**src/rtl/fetch_queue.sv**
```systemverilog
// Instruction fetch front end: issues fetch requests to a zero-wait-capable
// instruction memory, buffers up to two returned words with their addresses,
// handles branch redirects (including a request already in flight), and stops
// fetching after a halt opcode until the next redirect.
module fetch_queue #(
  parameter logic [15:0] RESET_PC = 16'h0000,
  parameter logic [15:0] BUBBLE   = 16'h0000
) (
  input  logic        clk,
  input  logic        rst,
  input  logic        stall,
  input  logic        br_taken,
  input  logic [15:0] br_target,
  input  logic        mem_ready,
  input  logic [15:0] mem_rdata,
  output logic        mem_req,
  output logic [15:0] mem_addr,
  output logic [15:0] instr,
  output logic        instr_valid,
  output logic [15:0] instr_pc,
  output logic [15:0] instr_pc_plus2,
  output logic        halted
);

  typedef enum logic [1:0] {
    FETCH,
    DROP,
    HALTED
  } state_t;

  state_t      state;
  logic [1:0]  count;
  logic [15:0] q_word [2];
  logic [15:0] q_pc   [2];
  logic [15:0] fetch_pc;
  logic [15:0] drop_addr;

  logic        push;
  logic        pop;
  logic [15:0] br_addr;

  // Request/queue-head outputs and the push/pop decisions for this cycle.
  always_comb begin
    mem_req        = 1'b0;
    mem_addr       = fetch_pc;
    instr_valid    = (count != 2'd0);
    instr          = BUBBLE;
    instr_pc       = '0;
    halted         = (state == HALTED) && (count == 2'd0);
    br_addr        = {br_target[15:1], 1'b0};
    case (state)
      FETCH:   mem_req = (count < 2'd2);
      DROP: begin
        mem_req  = 1'b1;
        mem_addr = drop_addr;
      end
      default: mem_req = 1'b0;
    endcase
    if (instr_valid) begin
      instr    = q_word[0];
      instr_pc = q_pc[0];
    end
    instr_pc_plus2 = instr_pc + 16'd2;
    push = (state == FETCH) && mem_req && mem_ready && !br_taken;
    pop  = instr_valid && !stall && !br_taken;
  end

  // FSM, fetch address and two-entry queue; a redirect overrides everything else.
  always_ff @(posedge clk or posedge rst) begin
    if (rst) begin
      state     <= FETCH;
      count     <= '0;
      fetch_pc  <= RESET_PC;
      drop_addr <= '0;
      q_word[0] <= '0;
      q_word[1] <= '0;
      q_pc[0]   <= '0;
      q_pc[1]   <= '0;
    end else if (br_taken) begin
      count    <= '0;
      fetch_pc <= br_addr;
      case (state)
        FETCH: begin
          // A request still waiting on memory must be retired before refetching.
          if (mem_req && !mem_ready) begin
            state     <= DROP;
            drop_addr <= fetch_pc;
          end else begin
            state <= FETCH;
          end
        end
        DROP:    state <= mem_ready ? FETCH : DROP;
        default: state <= FETCH;
      endcase
    end else begin
      if (pop && push) begin
        // Entry 1 (if any) moves to the head; the new word lands behind it.
        if (count == 2'd1) begin
          q_word[0] <= mem_rdata;
          q_pc[0]   <= fetch_pc;
        end else begin
          q_word[0] <= q_word[1];
          q_pc[0]   <= q_pc[1];
          q_word[1] <= mem_rdata;
          q_pc[1]   <= fetch_pc;
        end
      end else if (pop) begin
        q_word[0] <= q_word[1];
        q_pc[0]   <= q_pc[1];
        count     <= count - 2'd1;
      end else if (push) begin
        if (count == 2'd0) begin
          q_word[0] <= mem_rdata;
          q_pc[0]   <= fetch_pc;
        end else begin
          q_word[1] <= mem_rdata;
          q_pc[1]   <= fetch_pc;
        end
        count <= count + 2'd1;
      end

      if (push) begin
        fetch_pc <= fetch_pc + 16'd2;
        if (mem_rdata[15:12] == 4'hF) begin
          state <= HALTED;
        end
      end

      if ((state == DROP) && mem_ready) begin
        state <= FETCH;
      end
    end
  end

endmodule

```
**config.mk**
```make
export PLATFORM = asap7
export DESIGN_NAME = fetch_queue
export DESIGN_NICKNAME = d
export VERILOG_FILES = /design/src/rtl/fetch_queue.sv
export SDC_FILE = /design/constraint.sdc
export NUM_CORES = 1
export LEC_CHECK = 0
export ABC_AREA = 1
export BUFFER_PORTS_ARGS = -buffer_cell BUFx4_ASAP7_75t_R
export CAP_MARGIN = 20
export CELL_PAD_IN_SITES_DETAIL_PLACEMENT = 1
export CELL_PAD_IN_SITES_GLOBAL_PLACEMENT = 1
export CORE_MARGIN = 1.5
export CORE_UTILIZATION = 46
export CORNER = BC
export DETAILED_ROUTE_END_ITERATION = 7
export PLACE_DENSITY = 0.92
export SLEW_MARGIN = 25
export SYNTH_ARGS = -nofsm -noshare
export SYNTH_HDL_FRONTEND = slang
export SYNTH_SLANG_ARGS = --single-unit
export TNS_END_PERCENT = 1
```
**constraint.sdc**
```tcl
# times in ps, capacitances in fF
create_clock -name clk -period 230 [get_ports clk]
set_input_delay 34.5 -clock clk [delete_from_list [all_inputs] [get_ports clk]]
set_output_delay 34.5 -clock clk [all_outputs]
set_load 2 [all_outputs]
```
==> impl_metrics.env, run 1 <==
export IMPL_finalHoldViolCount=0
export IMPL_hpwlAfterDp_mm=1.45
export IMPL_clock_latency_ps=50
export IMPL_clock_skew_ps=3.62
export IMPL_cp_end_kind="output port"
export IMPL_synth_cell_types=29
export IMPL_violations="setup timing"
export IMPL_gp_congestion=0.535
export IMPL_rsz0062_at_grt="yes"
export IMPL_max_freq_mhz=3700
export IMPL_cts_root_buf="BUFx4"
export IMPL_place_ws_ps=7.43
export IMPL_worst_slew_pin_slew_ps=108
export IMPL_syn_avg_cell_area_um2=0.134
export IMPL_drc=0
export IMPL_worstPathMaxFanout=5
export IMPL_ir_drop_mv=6.85
export IMPL_cp_start_kind="flop"
export IMPL_routed_via_density=6.35
export IMPL_cts_buffers=9
export IMPL_grt_pass1_vias=6383
export IMPL_die_h_um=17.0
export IMPL_synth_comb_area_leader="simple AND/OR/NAND/NOR gates"
export IMPL_drtIter0Drc=98
export IMPL_crit_arrival_ps=236
export IMPL_start_util_pct=47.0
export IMPL_nets=942
export IMPL_power_density_nw_per_um2=27400
export IMPL_hold_slack_ps=2.08
export IMPL_synth_area_um2=90.1
export IMPL_synth_simple_area_share_pct=29.0
export IMPL_globalRouteOverflowTotal=0
export IMPL_dieArea_um2=289
export IMPL_criticalPathCategory="flop to output port"
export IMPL_synth_fa_ha_area_share_pct=0
export IMPL_ys_seq_elements=96
export IMPL_hold_class="input port to flop"
export IMPL_fin_crit_sh_pct=118
export IMPL_grt_total_usage_pct=8.70
export IMPL_drt_first_pass_iters=4
export IMPL_num_vias=6427
export IMPL_cap_violations=0
export IMPL_syn_to_final_growth_pct=26.6
export IMPL_drt_total_wl_mm=2.00
export IMPL_avgRoutedWirePerCell_um=1.97
export IMPL_synth_xor_area_share_pct=3.38
export IMPL_synth_seq_area_share_pct=40.4
export IMPL_cts_tree="done"
export IMPL_relSlewSlack_pct=66.2
export IMPL_cts_buffer_depth=2
export IMPL_io_pins=104
export IMPL_io_buffer_count=99
export IMPL_final_cell_count_no_fill=1012
export IMPL_setup_ws_ps=-40.5
export IMPL_synth_compound_area_share_pct=19.7
export IMPL_grt_first_pass_wirelength_mm=3.22
export IMPL_synth_warnings=1
export IMPL_antenna_diode_count=0
export IMPL_drive_gt1_share_pct=30.5
export IMPL_fp_dieW_um=17.0
export IMPL_fin_crit_ps=270
export IMPL_netlist_instances=672
export IMPL_place_inst=961
export IMPL_final_max_slew_violation_count=0
export IMPL_cts_sinks=96
export IMPL_grt_max_degree=37
export IMPL_detail_route_antenna_nets=0
export IMPL_core_area_um2=192
export IMPL_h_tree_depth=3
export IMPL_place_area_um2=107
export IMPL_rows=51
export IMPL_clk_pin_slew_ps=25
export IMPL_setup_viol_count_final=62
export IMPL_final_cell_area_um2=114
export IMPL_outcome="finished with violations"
export IMPL_power_total_mw=3.13
export IMPL_p_leak_nw=61.3
export IMPL_crit_required_ps=196
Yosys cell counts, drive strengths merged:
| cell | number | area [um^2] |
|---|---|---|
| AO21 | 47 | 4.11 |
| NOR3 | 2 | 0.321 |
| AND3 | 7 | 0.612 |
| OR2 | 1 | 0.0875 |
| XOR2 | 14 | 2.25 |
| AOI21 | 14 | 1.63 |
| OAI22 | 1 | 0.146 |
| OA21 | 26 | 2.65 |
| BUF | 38 | 3.37 |
| DFFASRHQN | 96 | 36.4 |
| NAND2 | 128 | 11.4 |
| AOI22 | 11 | 1.60 |
| OAI21 | 49 | 5.72 |
| TIEHI | 1 | 0.0437 |
| AND2 | 33 | 2.89 |
| NOR2 | 104 | 9.27 |
| NAND3 | 8 | 1.41 |
| AOI211 | 11 | 1.92 |
| INV | 74 | 3.28 |
| XNOR2 | 5 | 0.802 |
| TIELO | 1 | 0.0437 |
| AND4 | 1 | 0.102 |
repair_timing:
| action | 4_1_cts | 5_1_grt |
|---|---|---|
| gates cloned | 2 | 0 |
| hold endpoints to repair | 15 | 3 |
| pin swaps | 20 | 17 |
| gates resized for setup | 26 | 21 |
| setup buffers | 13 | 3 |
| hold buffers | 15 | 2 |
| endpoints found under the setup margin | 55 | 65 |
power by group:
part           switching [mW]  internal [mW]
logic                   0.801          0.790
clock network           0.227          0.167
registers               0.182          0.961
total                    1.21           1.92
worst paths after layout:
| path | to | slack (ps) | from | cells after the start |
|---|---|---|---|---|
| max in group asynchronous | fetch_pc[14] | 153 | rst | 3 |
| hold / removal | q_word[28] | 2 | mem_rdata[12] | 3 |
| setup reg to reg | q_pc[23] | -2 | count[1] | 10 |
| hold reg to reg | q_pc[30] | 48 | q_pc[14] | 3 |
| setup / recovery | instr_pc_plus2[15] | -40 | count[0] | 8 |
| min in group asynchronous | fetch_pc[1] | 7 | rst | 2 |
logic make-up after synthesis:
family,count (synthesis)
compound gates,159
xor+xnor,19
buf+inv,112
flops,96
other cells,2
simple gates,284
registers in the layout, summed over array words and instances, names as in the netlist:
register,count
count,2
fetch_pc,15
state,2
q_word,32
drop_addr,15
q_pc,30
stage by stage:
stage               TNS (ps)  utilization, %
CTS                    -1355            58.8
floorplan                  0               -
detailed placement         0            56.0
finish                 -1309            59.5
global placement           0            56.0
global route           -1781            59.5
cell usage in the layout (no fill, tap or decap), types with 2 or more instances in the layout:
cell	synthesis	final
AND2x2	33	30
AND2x4	0	3
AND3x1	7	7
AO21x1	47	47
AOI211x1	11	11
AOI21x1	14	14
AOI22x1	11	11
BUFx10	0	3
BUFx12	0	2
BUFx2	23	17
BUFx3	8	28
BUFx4	0	96
BUFx4f	1	4
BUFx6f	6	23
DFFASRHQNx1	96	96
INVx1	73	70
INVx2	0	3
INVx3	0	2
INVx4	1	3
NAND2x1	124	122
NAND2x2	4	6
NAND3x1	7	5
NAND3x2	1	3
NOR2x1	101	97
NOR2x2	3	7
NOR3x1	2	2
OA21x2	26	26
OAI21x1	49	49
TIEHIx1	1	96
TIELOx1	1	3
XNOR2x2	5	5
XOR2x2	14	14
critical path: stages, from the launching register on:
cell	delay, ps
DFFASRHQNx1	54
BUFx3	23
BUFx6f	14
NAND2x2	11
AND3x1	22
NAND2x1	11
NOR2x2	10
XOR2x2	26
BUFx6f	12
metal layers:
metal	global-route usage, %	share of wire, %	vias up	routed length, um
M1	-	-	2471	-
M6	0	0	0	0
M7	0	0	-	0
M4	2.34	8.3	62	165
M5	2.29	3.3	0	65
M3	18.2	51	323	1020
M2	19.4	37	3571	745
final cells by class:
cell class                 instances  area [um^2]
fill                            1402         77.8
multi-input combinational        462         47.7
sequential                        96         36.4
timing repair buffer             163         17.3
tie                               99         4.33
inverter                          74         3.32
tap                              102         2.97
clock buffer                      11         1.39
clock inverter                     5        0.642
Power figures use the tool's default switching activity.
==> run 2, diff against run 1 <==
Settings changed: ABC_AREA 1 to unset.
==> run 2 against run 1 <==
Effect of this change:
- the run still ends with setup timing unresolved
- worst hold slack improved by 1.8 ps
- count of clock-buffer cells in the layout rose by 1
- core utilization fell by 0.41 points
- synthesized area fell by 7.8%
- non-clock buffer count fell by 10
- register-to-register slack improved by 2 ps
- critical path depth fell by 2
- global-route usage rose by 0.37 points
- maximum frequency rose by 0.11%
- cell count fell by 12%
- synthesized cell count fell by 14%
- final area fell by 8.3%
- critical endpoint is now instr_pc_plus2[13]
- largest power group is now sequential cells
==> impl_metrics.env, run 2 <==
export IMPL_utilization_pct=59.0
export IMPL_nFillCells=1248
export IMPL_yosysTopAreaCell="DFFASRHQNx1"
export IMPL_grt_use_m4_pct=2.62
export IMPL_synth_cell_types=35
export IMPL_crit_path_frequent_cell="BUFx6f"
export IMPL_criticalPathCategory="flop to output port"
export IMPL_drt_total_wl_mm=2.01
export IMPL_cts_buffers=9
export IMPL_largest_register="q_word"
export IMPL_m2_usage_pct=19.6
export IMPL_grt_first_pass_wirelength_mm=3.14
export IMPL_outcome="finished with violations"
export IMPL_slowest_delay_ps=46
export IMPL_m3_usage_pct=19.3
export IMPL_hold_class="input port to flop"
export IMPL_start_util_pct=46.9
export IMPL_hpwlAfterDp_mm=1.51
export IMPL_largest_registers="q_word (32), q_pc (30)"
export IMPL_fin_crit_sh_pct=117
export IMPL_finalHoldViolCount=0
export IMPL_power_density_nw_per_um2=19400
export IMPL_drc=0
export IMPL_slowest_stage="OR5x1"
export IMPL_avgRoutedWirePerCell_um=2.25
export IMPL_cts_sinks=96
export IMPL_max_freq_mhz=3700
export IMPL_synth_top_area_share_pct=43.8
export IMPL_grt_busiest_layer="M2"
export IMPL_core_area_um2=177
export IMPL_synth_area_um2=83.1
export IMPL_synth_warnings=1
export IMPL_detail_route_antenna_nets=0
export IMPL_nets=829
export IMPL_die_h_um=16.4
export IMPL_fp_dieW_um=16.4
export IMPL_gp_congestion=0.574
export IMPL_synth_top_cells_by_count="DFFASRHQNx1, OA21x2, NAND2x1, INVx1, BUFx2"
export IMPL_synthFlopType="DFFASRHQNx1"
export IMPL_grt_pass1_vias=6127
export IMPL_h_tree_depth=3
export IMPL_setup_ws_ps=-40.2
export IMPL_worstPathMaxFanout=5
export IMPL_m3_length_mm=1.03
export IMPL_netlist_instances=581
export IMPL_dieArea_um2=270
export IMPL_final_cell_mix="DFFASRHQNx1, TIEHIx1, BUFx4"
export IMPL_power_total_mw=2.03
export IMPL_crit_required_ps=196
export IMPL_cts_root_buf="BUFx4"
export IMPL_final_max_slew_violation_count=0
export IMPL_cp_end_kind="output port"
export IMPL_globalRouteOverflowTotal=0
export IMPL_grt_total_usage_pct=9.07
export IMPL_num_vias=6255
export IMPL_cp_start_kind="flop"
export IMPL_clock_latency_ps=50
export IMPL_routed_via_density=6.99
export IMPL_clock_skew_ps=3.91
export IMPL_largest_register_ff_count=32
export IMPL_syn_avg_cell_area_um2=0.143
export IMPL_place_ws_ps=-2.22
export IMPL_ir_drop_mv=4.60
export IMPL_cp_num_buf_inv=2
export IMPL_cap_violations=0
export IMPL_relSlewSlack_pct=36.0
export IMPL_clk_pin_slew_ps=22
export IMPL_antenna_diode_count=0
export IMPL_io_pins=104
export IMPL_rows=49
export IMPL_dr_wl_m4_um=221
export IMPL_syn_to_final_growth_pct=25.9
export IMPL_cts_tree="done"
export IMPL_io_buffer_count=99
export IMPL_drt_first_pass_iters=4
export IMPL_cts_buffer_depth=2
export IMPL_rsz0062_at_grt="yes"
export IMPL_path_delay_family="simple AND/OR/NAND/NOR gates"
export IMPL_violations="setup timing"
export IMPL_drtIter0Drc=127
export IMPL_setup_viol_count_final=35
export IMPL_synthArstFlopShare_pct=100
export IMPL_drive_gt1_share_pct=41.0
export IMPL_ys_seq_elements=96
export IMPL_worst_slew_pin_slew_ps=205
export IMPL_yosysMostFrequentCell="DFFASRHQNx1"
export IMPL_grt_max_degree=97
export IMPL_synth_seq_area_share_pct=43.8
export IMPL_worstPathCellList="OR3x1 > OR5x1 > BUFx6f > NOR2x2 > XOR2x2 > BUFx6f"
export IMPL_p_leak_nw=56.7
export IMPL_ys_top_cells_by_area="DFFASRHQNx1, OA21x2, NAND2x1, AOI21x1, AND2x2"
export IMPL_wirelength_m2_um=697
export IMPL_crit_arrival_ps=236
export IMPL_fin_crit_ps=270
[run 2: cell types whose count changed after synthesis, moves of 14 or more]
cell	delta
AO21x1	-24
AOI21x1	+19
OA21x2	+41
OAI21x1	-41
BUFx2	+14
INVx1	-25
NAND2x1	-72
AND3x1	+22
OR3x1	+25
NOR2x1	-72
[run 2: timing repair]
item                                    4_1_cts  5_1_grt
gates resized for setup                      36       22
endpoints found under the setup margin       70       84
pin swaps                                     9        5
setup buffers                                 3        0
hold buffers                                  2       10
hold endpoints to repair                      2       10
[run 2: layout make-up]
type / count / area [um^2] / share of cell area (%)
repair buffers: 153 / 16.2 / 15.5
inverters: 57 / 2.77 / 2.65
flip-flops and latches: 96 / 36.4 / 34.8
clock buffers: 12 / 1.56 / 1.49
multi-input cells: 376 / 39.9 / 38.2
clock inverters: 4 / 0.583 / 0.557
well taps: 98 / 2.86 / 2.73
tie cells: 99 / 4.33 / 4.14
[run 2: path summary, 6_finish.rpt]
kind	from	slack, ps	depth (start not counted)	endpoint
min	mem_rdata[10]	4	2	q_word[10]
min in group asynchronous	rst	10	3	q_word[11]
max	q_pc[18]	-40	6	instr_pc_plus2[13]
min reg2reg	drop_addr[6]	39	1	drop_addr[6]
max reg2reg	count[1]	-0.5	7	fetch_pc[6]
max in group asynchronous	rst	156	3	drop_addr[10]
[run 2: kinds of logic (layout without fill, tap and decap cells)]
family / after synthesis / in the layout / share of synthesized area [%]
flops: 96 / 96 / 43.8
buf+inv: 107 / 226 / 8.26
simple gates: 201 / 201 / 22.1
compound gates: 161 / 161 / 23.0
xor+xnor: 14 / 14 / 2.75
other cells: 2 / 99 / 0.105
[run 2: worst reg2reg max path: stages, from the launching register on]
cell	delay [ps]
DFFASRHQNx1	50
BUFx3	17
BUFx6f	16
AND4x2	45
BUFx3	26
AND4x1	27
XNOR2x2	22
AO21x1	13
[run 2: per-stage QoR]
| stage | std cells | setup TNS [ps] | area, um^2 | hold slack (ps) |
|---|---|---|---|---|
| 2_1_floorplan | 678 | 0 | 87.3 | 35.4 |
| 3_3_place_gp | 864 | 0 | 99.9 | 38.0 |
| 3_5_place_dp | 864 | -20.7 | 99.9 | 39.0 |
| 4_1_cts | 885 | -427 | 103 | 0.513 |
| 5_1_grt | 895 | -781 | 105 | -0.0997 |
| 6_report | 895 | -464 | 105 | 3.91 |
[run 2: layer usage]
metal	share of wire, %	vias up
M1	-	2278
M2	35	3481
M3	51	433
M4	11	63
M5	3.1	0
M6	0	0
M7	0	-
[run 2: where the power goes]
group,internal (mW),leakage [nW],switching [mW]
combinational,0.398,43.4,0.330
clock,0.185,1.58,0.224
sequential,0.768,11.7,0.128
total,1.35,56.7,0.681
==> run 3, diff against run 2 <==
--- a/config.mk
+++ b/config.mk
@@ -13,5 +13,7 @@
 export CORE_UTILIZATION = 46
 export CORNER = BC
+export CTS_BUF_LIST = BUFx4_ASAP7_75t_R BUFx8_ASAP7_75t_R BUFx16f_ASAP7_75t_R
 export DETAILED_ROUTE_END_ITERATION = 7
+export HOLD_SLACK_MARGIN = 15.0
 export PLACE_DENSITY = 0.92
 export SLEW_MARGIN = 25
==> constraint.sdc (replaced) <==
# times in ps, capacitances in fF
create_clock -name clk -period 230 [get_ports clk]
set_input_delay 34.5 -clock clk [delete_from_list [all_inputs] [get_ports clk]]
set_output_delay 34.5 -clock clk [all_outputs]
set_load 5 [all_outputs]
==> run 3 against run 2 <==
Effect of this change:
- the run still ends with setup timing unresolved
- total power up 2.1%
- global-route usage is 0.50 points higher
- combinational power is 12% higher
- clock skew rose by 0.31 ps
- sequential share of layout area down 1.1 points
- first-iteration DRC count grew 42%
- count of clock-buffer cells in the layout shrank 3
- largest cell class unchanged
- cell count increased by 4.4%
- maximum frequency is 0.29% higher
- final area increased by 3.1%
==> impl_metrics.env, run 3 (synthesized netlist as in run 2, its figures left out) <==
export IMPL_drtIter0Drc=180
export IMPL_setup_viol_count_final=46
export IMPL_detail_route_antenna_nets=0
export IMPL_dieArea_um2=270
export IMPL_rows=49
export IMPL_antenna_diode_count=0
export IMPL_critical_path_startpoint="count[1]"
export IMPL_hpwlAfterDp_mm=1.51
export IMPL_outcome="finished with violations"
export IMPL_swShare_pct=37.1
export IMPL_cp_end_kind="output port"
export IMPL_io_pins=104
export IMPL_nFillCells=1286
export IMPL_largest_register_ff_count=32
export IMPL_h_tree_depth=3
export IMPL_largest_registers="q_word (32), q_pc (30)"
export IMPL_p_sw_mw=0.770
export IMPL_seqCellArea_um2=36.4
export IMPL_finalHoldViolCount=0
export IMPL_die_h_um=16.4
export IMPL_cts_sinks=96
export IMPL_final_max_slew_violation_count=0
export IMPL_num_vias=6483
export IMPL_rsz0062_at_grt="yes"
export IMPL_clock_skew_ps=4.22
export IMPL_routed_via_density=6.94
export IMPL_relSlewSlack_pct=47.1
export IMPL_globalRouteOverflowTotal=0
export IMPL_cp_start_kind="flop"
export IMPL_violations="setup timing"
export IMPL_drive_gt1_share_pct=43.5
export IMPL_reg2reg_from="count[1]"
export IMPL_start_util_pct=46.9
export IMPL_clock_latency_ps=51
export IMPL_holdCritStartpoint="br_target[5]"
export IMPL_worst_slew_pin_slew_ps=169
export IMPL_p_leak_nw=59.2
export IMPL_drt_total_wl_mm=2.12
export IMPL_drt_first_pass_iters=4
export IMPL_grt_pass1_vias=6270
export IMPL_cap_violations=0
export IMPL_final_cell_area_um2=108
export IMPL_cts_root_buf="BUFx4"
export IMPL_pwr_share_comb_pct=39.3
export IMPL_fp_dieW_um=16.4
export IMPL_grt_first_pass_wirelength_mm=3.31
export IMPL_fin_crit_sh_pct=117
export IMPL_avgRoutedWirePerCell_um=2.27
export IMPL_seq_power_share_pct=43.3
export IMPL_crit_required_ps=196
export IMPL_io_buffer_count=99
export IMPL_utilization_pct=60.9
export IMPL_place_area_um2=99.9
export IMPL_grt_max_degree=97
export IMPL_power_density_nw_per_um2=19200
export IMPL_crit_arrival_ps=235
export IMPL_ir_drop_mv=5.99
export IMPL_fin_crit_ps=269
export IMPL_hold_class="input port to flop"
export IMPL_p_int_mw=1.30
export IMPL_max_freq_mhz=3710
export IMPL_setup_ws_ps=-39.4
export IMPL_largest_register="q_word"
export IMPL_drc=0
export IMPL_cts_tree="done"
export IMPL_multiInputGateArea_um2=39.9
export IMPL_syn_to_final_growth_pct=29.9
export IMPL_clk_pin_slew_ps=23
export IMPL_nets=868
export IMPL_core_area_um2=177
export IMPL_hold_slack_ps=18.5
export IMPL_p_clk_share_pct=17.4
export IMPL_cts_buffers=9
export IMPL_cts_buffer_depth=2
export IMPL_worstPathMaxFanout=9
export IMPL_final_cell_mix="DFFASRHQNx1, TIEHIx1, OA21x2"
export IMPL_criticalPathCategory="flop to output port"
export IMPL_power_total_mw=2.07
export IMPL_gp_congestion=0.571
export IMPL_grt_total_usage_pct=9.56
[run 3: cell count changes in the layout (fill, tap and decap cells not counted), sizes merged]
cell     previous run  this run
BUF               165       201
CKINVDC             1         2
INV                60        62
[run 3: final cells by class]
class / count / share of cell area [%]
tie: 99 / 4.01
clock inverter: 7 / 1.00
inverter: 57 / 2.51
tap: 98 / 2.65
sequential: 96 / 33.7
clock buffer: 9 / 0.851
multi-input combinational: 376 / 37.0
timing repair buffer: 192 / 18.3
[run 3: through the flow]
step	setup WS, ps	TNS (ps)	std cells
global placement	8.64	0	864
global route	-49.3	-1017	934
detailed placement	6.98	0	864
floorplan	2.56	0	678
CTS	-40.2	-570	933
finish	-39.4	-604	934
[run 3: what timing repair did]
action                     4_1_cts  5_1_grt
setup buffers                    2        0
hold endpoints to repair        40        7
resized for setup               86        6
hold buffers                    51        1
cloned                           0        0
setup endpoints to repair       60       71
pin swaps                       11        2
[run 3: metal layers]
| metal | vias to the layer above | global-route usage, % | routed length (um) |
|---|---|---|---|
| M7 | - | 0 | 0 |
| M5 | 0 | 2.42 | 60 |
| M3 | 434 | 20.4 | 1090 |
| M1 | 2355 | - | - |
| M6 | 0 | 0 | 0 |
| M4 | 59 | 2.75 | 218 |
| M2 | 3635 | 20.9 | 746 |
[run 3: critical path, stage by stage (launching register included)]
cell,delay [ps]
DFFASRHQNx1,52
AND2x2,23
BUFx6f,18
OR3x1,24
OR4x1,31
XNOR2x1,18
BUFx6f,15
[run 3: path summary, 6_finish.rpt]
check	end	cells past startpoint	slack (ps)
worst max-delay path	instr_pc_plus2[12]	6	-39
worst min-delay path	fetch_pc[5]	3	19
worst max register to register	q_pc[29]	7	6
worst min register to register	drop_addr[9]	1	39
max in group asynchronous	fetch_pc[7]	4	156
min in group asynchronous	q_word[10]	4	28
[run 3: power by group through the flow]
stage | sequential (mW) | combinational (mW) | clock (mW)
after floorplan | 0.907 | 0.572 | 0
after global placement | 0.907 | 0.743 | 0
after detailed placement | 0.914 | 0.758 | 0
after CTS | 0.896 | 0.812 | 0.360
after global routing | 0.907 | 0.847 | 0.380
final | 0.897 | 0.816 | 0.361
